--- config.mk ---
export PLATFORM = asap7
export DESIGN_NAME = ldst_control_unit
export DESIGN_NICKNAME = d
export VERILOG_FILES = /design/src/rtl/ldst_control_unit.sv
export SDC_FILE = /design/constraint.sdc
export NUM_CORES = 1
export LEC_CHECK = 0
export BUFFER_PORTS_ARGS = -buffer_cell BUFx2_ASAP7_75t_R
export CAP_MARGIN = 0
export CORE_MARGIN = 1
export CORE_UTILIZATION = 45
export CORNER = BC
export DETAILED_ROUTE_END_ITERATION = 7
export PLACE_DENSITY = 0.93
export SLEW_MARGIN = 20
export SYNTH_ARGS = -nofsm -noshare
export SYNTH_HDL_FRONTEND = slang
export SYNTH_SLANG_ARGS = --single-unit
--- constraint.sdc ---
# times in ps, capacitances in fF
create_clock -name Clock -period 387 [get_ports Clock]
set_clock_uncertainty 15 [all_clocks]
set_input_delay 116.1 -clock Clock [delete_from_list [all_inputs] [get_ports Clock]]
set_output_delay 116.1 -clock Clock [all_outputs]
set_load 1 [all_outputs]
--- src/rtl/ldst_control_unit.sv ---
// ldst_control_unit: hardwired Moore control-step sequencer for instruction
// fetch and the ld / ldi / st memory instructions. One control step per
// Clock cycle; every strobe is decoded from the current step and the opcode
// captured at entry to T3.
//
//   state   | meaning
//   --------+------------------------------------------------------------
//   S_RESET | idle after reset, all strobes low, Run low
//   S_T0    | PC -> MAR, PC incremented
//   S_T1    | memory read into MDR
//   S_T2    | MDR -> IR
//   S_T3    | base register -> Y (opcode captured on entry)
//   S_T4    | Y + C -> Z
//   S_T5    | Z -> MAR (ld/st) or Z -> Ra (ldi, last step)
//   S_T6    | read into MDR (ld) or Ra -> MDR (st)
//   S_T7    | MDR -> Ra (ld) or memory write (st), last step
//   S_HALT  | stopped until Reset, all strobes low, Run low
module ldst_control_unit #(
  parameter logic [4:0] OP_LD   = 5'b00000,
  parameter logic [4:0] OP_LDI  = 5'b00001,
  parameter logic [4:0] OP_ST   = 5'b00010,
  parameter logic [4:0] OP_HALT = 5'b11011,
  parameter logic [4:0] ALU_ADD = 5'b00011
) (
  input  logic        Clock,
  input  logic        Reset,
  input  logic [31:0] IR,
  input  logic        Stop,
  output logic        PCout,
  output logic        Zlowout,
  output logic        MDRout,
  output logic        MARin,
  output logic        Zin,
  output logic        PCin,
  output logic        MDRin,
  output logic        IRin,
  output logic        Yin,
  output logic        IncPC,
  output logic        Read,
  output logic        Write,
  output logic        Cout,
  output logic        GRA,
  output logic        GRB,
  output logic        GRC,
  output logic        Rin,
  output logic        Rout,
  output logic        BAout,
  output logic [4:0]  operation,
  output logic        Run
);

  typedef enum logic [3:0] {
    S_RESET, S_T0, S_T1, S_T2, S_T3, S_T4, S_T5, S_T6, S_T7, S_HALT
  } state_t;

  state_t     state, state_next;
  logic [4:0] opc;

  // Only the opcode field steers the sequence; the operand fields go to the datapath.
  logic unused_ir;
  assign unused_ir = ^IR[26:0];

  // State register; opcode is captured on the T2 -> T3 edge so later IR changes are ignored.
  always_ff @(posedge Clock or posedge Reset) begin
    if (Reset) begin
      state <= S_RESET;
      opc   <= 5'b00000;
    end else begin
      state <= state_next;
      if (state == S_T2) opc <= IR[31:27];
    end
  end

  // Next-step selection; Stop only matters on the final step of an instruction.
  always_comb begin
    state_next = state;
    case (state)
      S_RESET: state_next = S_T0;
      S_T0:    state_next = S_T1;
      S_T1:    state_next = S_T2;
      S_T2:    state_next = S_T3;
      S_T3: begin
        if (opc == OP_HALT)
          state_next = S_HALT;
        else if (opc == OP_LD || opc == OP_LDI || opc == OP_ST)
          state_next = S_T4;
        else
          state_next = S_T0;
      end
      S_T4:    state_next = S_T5;
      S_T5: begin
        if (opc == OP_LDI) state_next = Stop ? S_HALT : S_T0;
        else               state_next = S_T6;
      end
      S_T6:    state_next = S_T7;
      S_T7:    state_next = Stop ? S_HALT : S_T0;
      S_HALT:  state_next = S_HALT;
      default: state_next = S_RESET;
    endcase
  end

  // Moore output decode from the current step and captured opcode.
  always_comb begin
    PCout = 1'b0; Zlowout = 1'b0; MDRout = 1'b0; MARin = 1'b0; Zin = 1'b0;
    PCin = 1'b0; MDRin = 1'b0; IRin = 1'b0; Yin = 1'b0; IncPC = 1'b0;
    Read = 1'b0; Write = 1'b0; Cout = 1'b0; GRA = 1'b0; GRB = 1'b0;
    GRC = 1'b0; Rin = 1'b0; Rout = 1'b0; BAout = 1'b0;
    operation = 5'b00000;
    Run = (state != S_RESET) && (state != S_HALT);
    case (state)
      S_T0: begin PCout = 1'b1; MARin = 1'b1; IncPC = 1'b1; PCin = 1'b1; end
      S_T1: begin Read = 1'b1; MDRin = 1'b1; end
      S_T2: begin MDRout = 1'b1; IRin = 1'b1; end
      S_T3: begin GRB = 1'b1; BAout = 1'b1; Yin = 1'b1; end
      S_T4: begin Cout = 1'b1; operation = ALU_ADD; Zin = 1'b1; end
      S_T5: begin
        Zlowout = 1'b1;
        if (opc == OP_LDI) begin GRA = 1'b1; Rin = 1'b1; end
        else               MARin = 1'b1;
      end
      S_T6: begin
        if (opc == OP_LD) begin
          Read = 1'b1; MDRin = 1'b1;
        end else if (opc == OP_ST) begin
          GRA = 1'b1; Rout = 1'b1; MDRin = 1'b1;
        end
      end
      S_T7: begin
        if (opc == OP_LD) begin
          MDRout = 1'b1; GRA = 1'b1; Rin = 1'b1;
        end else if (opc == OP_ST) begin
          Write = 1'b1;
        end
      end
      default: ;
    endcase
  end

endmodule

Word level (Yosys, flattened, before mapping)
Cells that the tools add are included.
- equal/unequal tests: 13
- multiplexer cells: 25
- reduce and logical (&&, ||, !) cells: 6
- operator list (operator ; number):
    $pmux W4 S10 ; 1
    $eq A4 B3 Y1 const B ; 4
    $mux W1 ; 13
    $mux W4 ; 3
    $pmux W1 S2 ; 5
    $eq A4 B2 Y1 const B ; 2
    $eq A4 B4 Y1 const B ; 2
    $eq A5 B1 Y1 const B ; 1
    $eq A5 B2 Y1 const B ; 1
    $eq A5 B5 Y1 const B ; 1
    $logic_not A5 Y1 ; 1
    $eq A4 B1 Y1 const B ; 1
    $logic_not A4 Y1 ; 1
    $ne A4 B4 Y1 const B ; 1
    $reduce_bool A4 Y1 ; 1
    $mux W3 ; 1
    $pmux W1 S3 ; 1
    $logic_or A1 B1 Y1 ; 2
    $mux W2 ; 1
    $logic_and A1 B1 Y1 ; 1
- register bits after elaboration: 9
- bits of input ports: 35
- word-level logic and storage cells: 46

Longest topological paths before layout
Gate-level depths: netlist of the first run.
- depth in word-level cells: 6
- depth in mapped cells: 7
- depth with buffers taken out: 4

Worst setup path before layout of the first run
No wires, ideal clock.
- kind: register -> output
- start: register opc[4]
- end: output port GRA
- arrival: 153.2 ps
- data required time: 255.9 ps
- setup slack: 102.7 ps
- cell stages (with the launch flop): 6
- path buffers: 1
- path through: DFFASRHQNx1 > AND4x1 > AND4x1 > AO32x1 > BUFx6f > OR2x6
- cells in the longest elaborated chain, start to end: 4
- ends and longest elaborated chain (what ; RTL line ; text):
    start, declared ; 57 ; logic [4:0] opc;
    start signal, assigned ; 70 ; if (state == S_T2) opc <= IR[31:27];
    $eq A5 B2 Y1 ; 124 ; end else if (opc == OP_ST) begin
    $mux W1 ; 124 ;
    $mux W1 ; -- ;
    $pmux W1 S3 (*) ; 110 ; case (state)
    end, declared ; 42 ; output logic GRA,
Mark *: on every way between the ends. The rest lies on a longest branch, timed or not.

Worst setup path in the final report of the first run
- start: register state[0]
- end: output port GRA
- cells in the longest elaborated chain, start to end: 2
- ends and longest elaborated chain (what ; RTL line ; text):
    start, declared ; 56 ; state_t state, state_next;
    start signal, assigned ; 69 ; state <= state_next;
    $eq A4 B4 Y1 or $eq A4 B3 Y1 (tied branches) ; 110 ;
    $pmux W1 S3 (*) ; 110 ;
Marks and branches as above.

==> results summary, run 1 <==
The sequential cell area came out at 3.41 um^2. The number of max-capacitance violations reported is 0. In the finished design, the share of the clock period the worst path needs comes to about 88%. The number of placement rows came out at 17.

The first global-routing pass estimated 371 um of wire. The multi-input combinational cells in the finished layout cover a total of 5.10 um^2. The yosys synthesis warning count is 1. The antenna diode count came out at 0. Sorting the synthesized cells by area gives the leading types as DFFASRHQNx1_ASAP7_75t_R, BUFx2_ASAP7_75t_R, AND3x1_ASAP7_75t_R. The number of top-level design ports is 60. The count of cell types in the netlist came out at 29. The leakage dissipation is 0.00719 uW. The slew at the pin closest to its max-slew limit came out at 77.6 ps. The worst setup path is of the reg -> out kind. The worst setup slack after layout came out at 45.7 ps. The total die area came out at 47.0 um^2. After detailed routing, the number of vias per cell comes to 5.74. The largest driver fanout on the critical path is 14. The source-to-sink clock delay at the later pin of the worst-skew pair is 30 ps. The maximum buffer depth of the clock tree is 2.

The number of search-and-repair iterations in the first detailed-routing pass is 2. Of the post-synthesis cell area, the dominant cell type holds 32.2%. The number of I/O port buffers is 28. The clock tree root buffer cell is BUFx2_ASAP7_75t_R.

The weighted congestion reported at the end of routability-driven placement is 0.472. The peak ir drop on the vdd network is 6.33 mV. The data arrival time at the worst-slack endpoint is 210 ps.

The relative max-transition margin came out at roughly three quarters. The residual antenna-violating net count after detailed routing is 0. After global routing the overflow that remains totals 0.

The overall die width came out at 6.85 um. The number of remaining DRC errors came out at 0. The final count of hold timing violations was 0.

The power density normalized to cell area came out at 21900 nW/um^2. The flow ran to the end, and the final reports show no timing, DRC or antenna violations. The pre-CTS worst setup slack is 81.8 ps.

The smallest clock period supported by the final layout is computed as 341 ps. The number of instances resized during post-cts repair came out at 0. The violation count after the first detailed-routing iteration is 24. For this design, the sink count on the clock tree is 9. The data required time at the worst endpoint came out at between 200 and 300 ps. The worst setup path is launched from a flop.

After the last flow step, the layout net total stands at 151. The worst hold margin is 43.4 ps. The commonest cells after synthesis are BUFx2_ASAP7_75t_R, AND3x1_ASAP7_75t_R, DFFASRHQNx1_ASAP7_75t_R. The most used flip-flop cell after synthesis is DFFASRHQNx1_ASAP7_75t_R. The layout overhead on the synthesized area came out at 23.7%.

Among all cell types in the netlist, the one instantiated most often is BUFx2_ASAP7_75t_R. The clock-pin slew of the registers on the worst-case setup and hold paths came out at 15 ps. The sequential share of the synthesized area is 32.2%.

The cell area after synthesis is about 11 um^2. The highest attainable clock frequency is a little under 3000 MHz. The number of global-route vias before repair is 892.

Setup violations remaining at the end of the flow were counted as 0. Of the cells placed in the final design, the portion with a size suffix greater than 1 is about half. The post-synthesis share of cell area spent on full adders, half adders and majority gates is 0%. Across every metal layer, demand over resource in global routing totals about 6%. Post-CTS timing repair inserted 0 buffers for setup.

The final max-slew violation count was 0. Wires add up to 214 um. The largest family of logic cells by synthesized area is simple AND/OR/NAND/NOR gates.

The CTS tree is done. For this configuration, the core starts out at a cell density of 48.1%. The number of levels in the clock H-tree came out at 1. The synthesized-area fraction occupied by xor and xnor cells is 0%. The routed length per instance came out at about 1.4 um. The complex-gate fraction of the synthesized area came out at 15.7%. In this run the worst hold path is classified as reg -> reg. Dividing the synthesized area by the synthesized cell count gives 0.119 um^2. The flop and latch count out of synthesis is 9. The final-layout setup total negative slack is 0 ps.

The core utilization of the finished layout came out at ~60%. The pin count of the biggest net entering global routing came out at 15. The synthesized design spends more area on one cell type than any other, namely DFFASRHQNx1_ASAP7_75t_R. The post-DP HPWL came out at about 180 um. The clock buffer count from CTS came out at 3.

The simple-gate portion of the synthesized area is 32.5%. The vertical die dimension is 6.85 um. The core box area is between 20 and 25 um^2. The async set-reset flop share out of synthesis came out at 100%. Setup repair after global routing left no endpoint under its margin.

The type of element capturing the critical path is an output pin. The synthesized netlist cell count came out at 89. The total of fill cells in the finished design is 142. Summing over every cut layer, the via total after detailed routing is 855. The number of buffers added to fix hold violations after cts is 0.
-- worst max-delay path: stages, from the launching register on --
cell,delay [ps]
DFFASRHQNx1_ASAP7_75t_R,70
INVx1_ASAP7_75t_R,26
AND2x2_ASAP7_75t_R,25
AND4x2_ASAP7_75t_R,28
OR2x6_ASAP7_75t_R,16
BUFx2_ASAP7_75t_R,12
-- cell families after synthesis --
logic type             count (synthesis)
other                                  2
AO/OA/AOI/OAI                         16
flip-flops                             9
AND/OR/NAND/NOR                       34
buffers and inverters                 28
-- registers in the layout, summed over array words and instances (netlist names) --
register / cells
state: 4
opc: 5
-- path summary, 6_finish.rpt --
| path | from | end | slack, ps | cells past startpoint |
|---|---|---|---|---|
| max in group asynchronous | Reset | opc[1] | 264 | 2 |
| worst max register to register | state[2] | opc[0] | 197 | 4 |
| worst max-delay path | state[0] | GRA | 46 | 5 |
| min in group asynchronous | Reset | opc[3] | 81 | 2 |
| worst min-delay path | opc[2] | opc[2] | 43 | 2 |
| worst min register to register | opc[2] | opc[2] | 43 | 2 |
-- layer usage --
layer | vias up | wire [um] | share of wire (%) | GRT usage [%]
M1 | 332 | - | - | -
M5 | 0 | 7 | 3.3 | 2.28
M2 | 446 | 71 | 33 | 11.6
M4 | 16 | 21 | 9.8 | 2.83
M3 | 61 | 113 | 53 | 12.4
M6 | 0 | 0 | 0 | 0
M7 | - | 0 | 0 | 0
-- metrics by stage --
stage	area, um^2	instances	total power [uW]
detailed placement	12.7	145	248
global placement	12.7	145	245
floorplan	11.1	100	225
global route	13.1	149	300
finish	13.1	149	287
CTS	13.1	149	289
-- layout by cell type, fill, tap and decap left out, drive strengths merged, types with 3 or more instances in the layout --
cell,n
AND4,4
BUF,32
AO21,5
OR2,6
AND3,11
TIELO,4
OA21,7
DFFASRHQN,9
AND2,3
INV,11
TIEHI,9
-- where the power goes --
| part | internal (uW) | switching (uW) | leakage, uW | total, uW |
|---|---|---|---|---|
| combinational | 84.3 | 63.9 | 0.00577 | 148 |
| clock | 27.7 | 13.5 | 0.000359 | 41.2 |
| sequential | 60.9 | 37.0 | 0.00106 | 98.0 |
| total | 173 | 114 | 0.00719 | 287 |
-- layout make-up --
| cell class | instances | area share [%] |
|---|---|---|
| timing repair buffer | 28 | 15.6 |
| inverter | 11 | 4.12 |
| tie | 13 | 4.34 |
| tap | 34 | 7.56 |
| multi-input combinational | 50 | 38.9 |
| clock buffer | 4 | 3.45 |
| sequential | 9 | 26.0 |
No activity file was read; power rests on OpenSTA's default activity.
==> inputs of run 2 (changes only) <==
--- a/config.mk
+++ b/config.mk
@@ -8,5 +8,5 @@
 export BUFFER_PORTS_ARGS = -buffer_cell BUFx2_ASAP7_75t_R
 export CAP_MARGIN = 0
-export CORE_MARGIN = 1
+export CORE_MARGIN = 2.5
 export CORE_UTILIZATION = 45
 export CORNER = BC
==> constraint.sdc (replaced) <==
# times in ps, capacitances in fF
create_clock -name Clock -period 387 [get_ports Clock]
set_clock_uncertainty 15 [all_clocks]
set_input_delay 19.35 -clock Clock [delete_from_list [all_inputs] [get_ports Clock]]
set_output_delay 19.35 -clock Clock [all_outputs]
set_load 1 [all_outputs]
==> results summary, run 2 (same netlist as run 1, synthesis figures left out) <==
After detailed routing, the average wire length per cell comes to 1.72 um. The pre-CTS worst setup slack is 178 ps. For this run, the total global-route usage over all layers was measured as 3.33%. TritonCTS built the clock tree. The highest attainable clock frequency came out at 4150 MHz.

The flip-flop count of the largest register after layout came out at 5. The final-layout setup total negative slack came out at 0 ps. The total of fill cells in the finished design came out at between 100 and 150. The top cell types in the final layout, fill and taps aside, are BUFx2_ASAP7_75t_R, AND3x1_ASAP7_75t_R, DFFASRHQNx1_ASAP7_75t_R, TIEHIx1_ASAP7_75t_R, INVx1_ASAP7_75t_R. Setup repair after global routing left no endpoint under its margin. The worst setup path is launched from a flop.

The peak ir drop on the vdd network came out at just under 6 mV. The final max-slew violation count came out at 0. The leakage dissipation came out at 0.00731 uW. The time the final worst path needs with I/O delays and setup is 241 ps. The worst setup slack after layout is 146 ps. The wire length the detailed router placed on M2 came out at 92 um. The worst pin sits at a relative slew slack of 76.1%. The power density normalized to cell area came out at 20500 nW/um^2. The first TritonRoute pass finished after 2 iterations. In this run the vertical extent of the chip is between 9 and 10 um. The data arrival time at the worst-slack endpoint came out at 207 ps. The most common cell after layout, fill and taps aside is BUFx2_ASAP7_75t_R.

Buffers inserted during clock tree synthesis total 3. In this run the number of H-tree levels came out at 1. Cells with a size suffix above 1 make up 51.6% of the layout. The maximum buffer depth of the clock tree came out at 2. The layout overhead on the synthesized area came out at 27.0%. The largest registers in the layout are opc (5), state (4). The final count of hold timing violations came out at 0. The buffering stage count on the worst path with inverters included is 2. The number of setup buffers added after CTS is 0. The post-DP HPWL came out at 226 um. The residual antenna-violating net count after detailed routing is 0. The first routing iteration left 15 violations.

The data required time at the worst endpoint came out at 353 ps. The placed cell count is around 150. The worst hold margin is between 4 and 5 ps.

The slowest stage of the critical path is the DFFASRHQNx1_ASAP7_75t_R cell. The net count of the finished layout is 158. The final global-route overflow total came out at 0. For the pin with the worst max-slew slack, the measured transition is 76.4 ps. The number of max-capacitance violations reported came out at 0.

Detailed routing inserted a total of 856 vias. The source-to-sink clock delay at the later pin of the worst-skew pair came out at 29 ps. The pin count of the biggest net entering global routing is 15.

The count of cells in the finished layout, fillers not included, comes to 156. The number of placement rows is 17. The flow ran to the end, and the final reports show no timing, DRC or antenna violations. Summed over all nets, wire length on M4 after detailed routing comes to 41 um.

In the finished design, the share of the clock period the worst path needs comes to approximately 62%. The initial utilization of the core area, before any placement, comes to just under 50%. The core box area is approximately 22 um^2.

The number of I/O port buffers is 28. The amount of wire on M3 after detailed routing is 119 um. The worst setup path is captured at an output pin.

The setup path with the least slack is of type reg -> out. The signal on the critical path passes through INVx1, AND2x2, AND4x2, OR2x6, BUFx2. At the end of routability-driven placement, the weighted congestion stood at about 0.48.

The overall die width is approximately 9.9 um. The vias per cell came out at 5.49. The root buffer cell chosen for the clock tree is BUFx2_ASAP7_75t_R. Of all nets on the critical path, the largest fanout is 14. For this run, design rule violations remaining after detail routing come to 0.

The final setup violation count is 0. The first global-routing pass estimated 419 um of wire. In this design, the stage delay of the slowest critical-path cell is 70 ps.

The family with the most delay on the worst path is flip-flops. The worst hold path belongs to the class in -> reg. Pin placement for this block handled 60 I/O pins. The total die area came out at 97.1 um^2. The number of global-route vias before repair is 838. The most flop-heavy register is opc. The clock sink count is 9. The antenna diode count came out at 0. After clock tree synthesis, the clock-pin slew on the worst setup and hold paths is 12 ps. The routed wire length came out at 268 um.
-- run 2: changes by cell type in the layout (fill, tap and decap cells not counted), sizes merged --
cell and change:
BUF +7
-- run 2: power breakdown --
part           leakage (uW)  internal [uW]  switching, uW  total [uW]
clock network      0.000174           13.7           12.1        25.8
logic               0.00608           85.5           66.5         152
registers           0.00106           61.0           36.8        97.8
total               0.00731            160            115         276
-- run 2: what timing repair did --
action                    in CTS  in global routing
hold endpoints to repair      14                  0
gates resized for setup        0                  0
hold buffers                   7                  0
-- run 2: area by class of cell --
cell class	count	area (um^2)	area share (%)
well taps	34	0.991	7.37
clock buffers	4	0.292	2.17
inverters	11	0.539	4.01
repair buffers	35	2.55	19.0
flip-flops and latches	9	3.41	25.4
tie cells	13	0.569	4.23
multi-input cells	50	5.10	37.9
-- run 2: stage by stage --
stage	utilization [%]	area [um^2]	power, uW
after floorplan	-	11.1	225
after global placement	57.4	12.7	247
after detailed placement	57.4	12.7	251
after CTS	61.0	13.5	278
after global routing	61.0	13.5	288
final	61.0	13.5	276
-- run 2: layer usage --
| metal | track usage [%] | vias to the layer above | share of wire, % |
|---|---|---|---|
| M4 | 3.37 | 13 | 15 |
| M3 | 6.21 | 48 | 44 |
| M1 | - | 346 | - |
| M5 | 1.25 | 0 | 5.2 |
| M2 | 5.64 | 449 | 34 |
| M7 | 0 | - | 0 |
| M6 | 0 | 0 | 0 |
-- run 2: path summary, 6_finish.rpt --
| kind | startpoint | to | slack [ps] | depth (start not counted) |
|---|---|---|---|---|
| hold / removal | Stop | state[3] | 5 | 3 |
| max in group asynchronous | Reset | state[1] | 337 | 4 |
| hold reg to reg | opc[2] | opc[2] | 42 | 2 |
| setup / recovery | state[0] | GRA | 146 | 5 |
| min in group asynchronous | Reset | opc[3] | 9 | 4 |
| setup reg to reg | state[2] | opc[3] | 199 | 4 |
-- run 2: tightest hold or removal path, cell delays in order --
cell and delay (ps):
BUFx2_ASAP7_75t_R 11, AND3x1_ASAP7_75t_R 10, OR3x1_ASAP7_75t_R 19
==> inputs of run 3 (changes only) <==
- ABC_AREA: unset -> 1
- CORE_UTILIZATION: 45 -> 40
- PLACE_DENSITY: 0.93 -> 0.86
- clock period: 387 -> 200 ps (I/O delays scaled with it)
==> results summary, run 3 <==
The net count of the finished layout is 195. The worst setup path is launched from a flop. Counting stages on the worst path, the most repeated cell is NOR2x2_ASAP7_75t_R. The total die area came out at 111 um^2. The wire length of the first global-routing pass is roughly 450 um. The final layout contains routed wiring with a total length of 298 um.

The clock-pin slew of the registers on the worst-case setup and hold paths came out at between 10 and 15 ps. The clock buffer count from CTS is 3. The clock passes through at most 2 buffers. Among all flip-flop cells after synthesis, the most frequent one is DFFASRHQNx1_ASAP7_75t_R. The top routing layer in use is M5. The multi-input combinational cells in the finished layout cover a total of around 6.9 um^2. The final max-slew violation count is 0. The detailed router finished its first iteration with 6 violations. The register with the most flip-flops in the layout has 5 of them.

The number of I/O port buffers came out at 28. The cell sitting at the root of the clock tree is a BUFx2_ASAP7_75t_R. The most common cell in the synthesized netlist is NAND2x1_ASAP7_75t_R. The source-to-sink clock delay at the later pin of the worst-skew pair came out at 28 ps. The top cell types in the final layout, fill and taps aside, are BUFx2_ASAP7_75t_R, BUFx3_ASAP7_75t_R, NAND2x1_ASAP7_75t_R, DFFASRHQNx1_ASAP7_75t_R, TIEHIx1_ASAP7_75t_R. Setup repair after global routing could not meet its margin everywhere. The floorplan has 19 rows.

Wire segments on M3 add up to 140 um in the final route. The kind of critical path is reg -> out. The data required time at the worst endpoint came out at ~180 ps.

Summing all flip-flop and latch instances after layout gives around 3.4 um^2. TritonCTS built the clock tree. The routed length per instance came out at around 1.5 um. IR analysis of the VDD net gives a maximum drop of about 13 mV. The post-synthesis cell type with the largest combined area is DFFASRHQNx1_ASAP7_75t_R.

The vias after detailed routing came out at approximately 960. The wire length the detailed router placed on M2 came out at 98 um. At the end of routability-driven placement, the weighted congestion stood at 0.458. The post-route standard cell area excluding fillers came out at between 15 and 20 um^2. Traced cell by cell, the critical path runs through AND2x4, NAND2x2, NOR2x2, NOR2x2, INVx2, BUFx3. The number of levels in the clock H-tree is 1. In this run the remaining antenna-violating nets after routing total 0. The time the final worst path needs with I/O delays and setup is 199 ps. The data arrival time at the worst-slack endpoint is about 170 ps. The placed instances occupy a cell area of 15.0 um^2.

The post-route netlist has a little under three fifths of its cells at a drive strength greater than 1. Averaged over all synthesized cells, the footprint is 0.120 um^2. The slowest cell on the critical path is DFFASRHQNx1_ASAP7_75t_R. The async set-reset flop share out of synthesis came out at 100%. The top cell type by area accounts for 27.9% of the synthesized area. By count the netlist is led by NAND2x1_ASAP7_75t_R, BUFx2_ASAP7_75t_R, DFFASRHQNx1_ASAP7_75t_R. The yosys synthesis warning count came out at 1. Ranked by flip-flop count, first place goes to opc. The final count of hold timing violations was 0. The core box area came out at about 28 um^2. The vias per cell came out at about 4.9. The number of remaining DRC errors came out at 0. The leakage dissipation is 0.0106 uW. The total track usage is 3.18%. Leaving out fill and tap cells, the most frequent cell in the layout is BUFx2_ASAP7_75t_R. The highest attainable clock frequency came out at 5020 MHz. The flow ran to the end, and the final reports show no timing, DRC or antenna violations.

At the pin with the least slew margin, the transition time is 51.9 ps. The tightest min-delay check is of the in -> async type. Sorting the synthesized cells by area gives the leading types as DFFASRHQNx1_ASAP7_75t_R, NAND2x1_ASAP7_75t_R, NAND2x2_ASAP7_75t_R. The flop and latch count out of synthesis is 9.

The relative max-transition margin is 83.8%. Detailed placement ended at an HPWL of 246 um. Synthesis instantiated 25 different standard cells from the library. 60 I/O pins were placed. Entering global routing, the biggest net connects 10 pins.

The die is 10.5 um tall. The number of global-route vias before repair came out at ~940. The total of fill cells in the finished design came out at 143. Global routing finished with a remaining overflow of 0.

The sequential share of the synthesized area is 27.9%. The largest registers in the layout are opc (5), state (4). Setup violations remaining at the end of the flow were counted as 0. The antenna diode count is 0. The type of element capturing the critical path is an output pin.

The synthesized netlist cell count is 102. The final critical path takes up between 90% and 100% of the cycle. The largest stage delay on the critical path is 61 ps. The power density normalized to cell area came out at around 40000 nW/um^2. The largest driver fanout on the critical path came out at 6. The layout overhead on the synthesized area came out at 42.8%.

The number of max-capacitance violations reported is 0. The cell area after synthesis came out at 12.2 um^2. In the detailed route, the total length drawn on M4 is 43 um. The number of search-and-repair iterations in the first detailed-routing pass came out at 2. The initial standard-cell utilization of the core came out at 43.7%. The overall die width is ~11 um. The clock sink count came out at 9. The total design power came out at 711 uW.
==> run 3: path summary, 6_finish.rpt <==
check,startpoint,end,slack (ps),depth (start not counted)
max reg2reg,state[2],state[2],25,5
max,state[0],MARin,0.9,6
min reg2reg,opc[0],opc[0],41,2
min in group Clock,Stop,state[3],2,5
max in group asynchronous,Reset,state[0],159,4
min,Reset,opc[3],0.3,4
==> run 3: through the flow <==
| stage | util (%) | setup WS [ps] | hold WS, ps | instances | setup TNS [ps] |
|---|---|---|---|---|---|
| floorplan | - | 37.8 | -7.86 | 113 | 0 |
| global placement | 53.6 | 22.2 | 5.44 | 168 | 0 |
| detailed placement | 53.6 | 19.4 | 5.89 | 168 | 0 |
| CTS | 60.9 | 0.424 | 0.206 | 193 | 0 |
| global route | 62.4 | -5.88 | 1.83 | 197 | -23.3 |
| finish | 62.4 | 0.881 | 0.323 | 197 | 0 |
==> run 3: cells by family (layout without fill, tap and decap cells) <==
logic type      Yosys count  count (layout)  share of synthesized area [%]
simple gates             50              50                           44.7
buf+inv                  28              74                           15.2
compound gates           13              13                           11.5
flops                     9               9                           27.9
other cells               2              13                          0.716
==> run 3: what timing repair did <==
action | in CTS | in global routing
hold buffers | 13 | 1
setup endpoints to repair | 8 | 8
hold endpoints to repair | 15 | 1
resized for setup | 1 | 5
setup buffers | 8 | 3
pin swaps | 4 | 3
==> run 3: critical path: cells and delay by family, from the launching register on <==
kind	cells	cell delay (ps)
AND/OR/NAND/NOR	4	65
flip-flops	1	61
buffers and inverters	2	17
==> run 3: report_power, final <==
part	leakage, uW	switching [uW]	total (uW)	internal, uW
Clock	0.000174	22.3	48.7	26.4
Combinational	0.00937	265	509	243
Sequential	0.00101	41.7	154	112
Total	0.0106	329	711	382
==> run 3: final cells by class <==
cell class              count  share of cell area, %
multi-input cells          63                   39.7
repair buffers             54                   24.3
flip-flops and latches      9                   19.5
well taps                  38                   6.35
inverters                  16                   5.18
tie cells                  13                   3.26
clock buffers               4                   1.67
==> run 3: metal layers <==
layer	GRT usage (%)	up-vias
M1	-	400
M2	5.63	481
M3	6.15	61
M4	2.00	15
M5	1.84	0
M6	0	0
M7	0	-
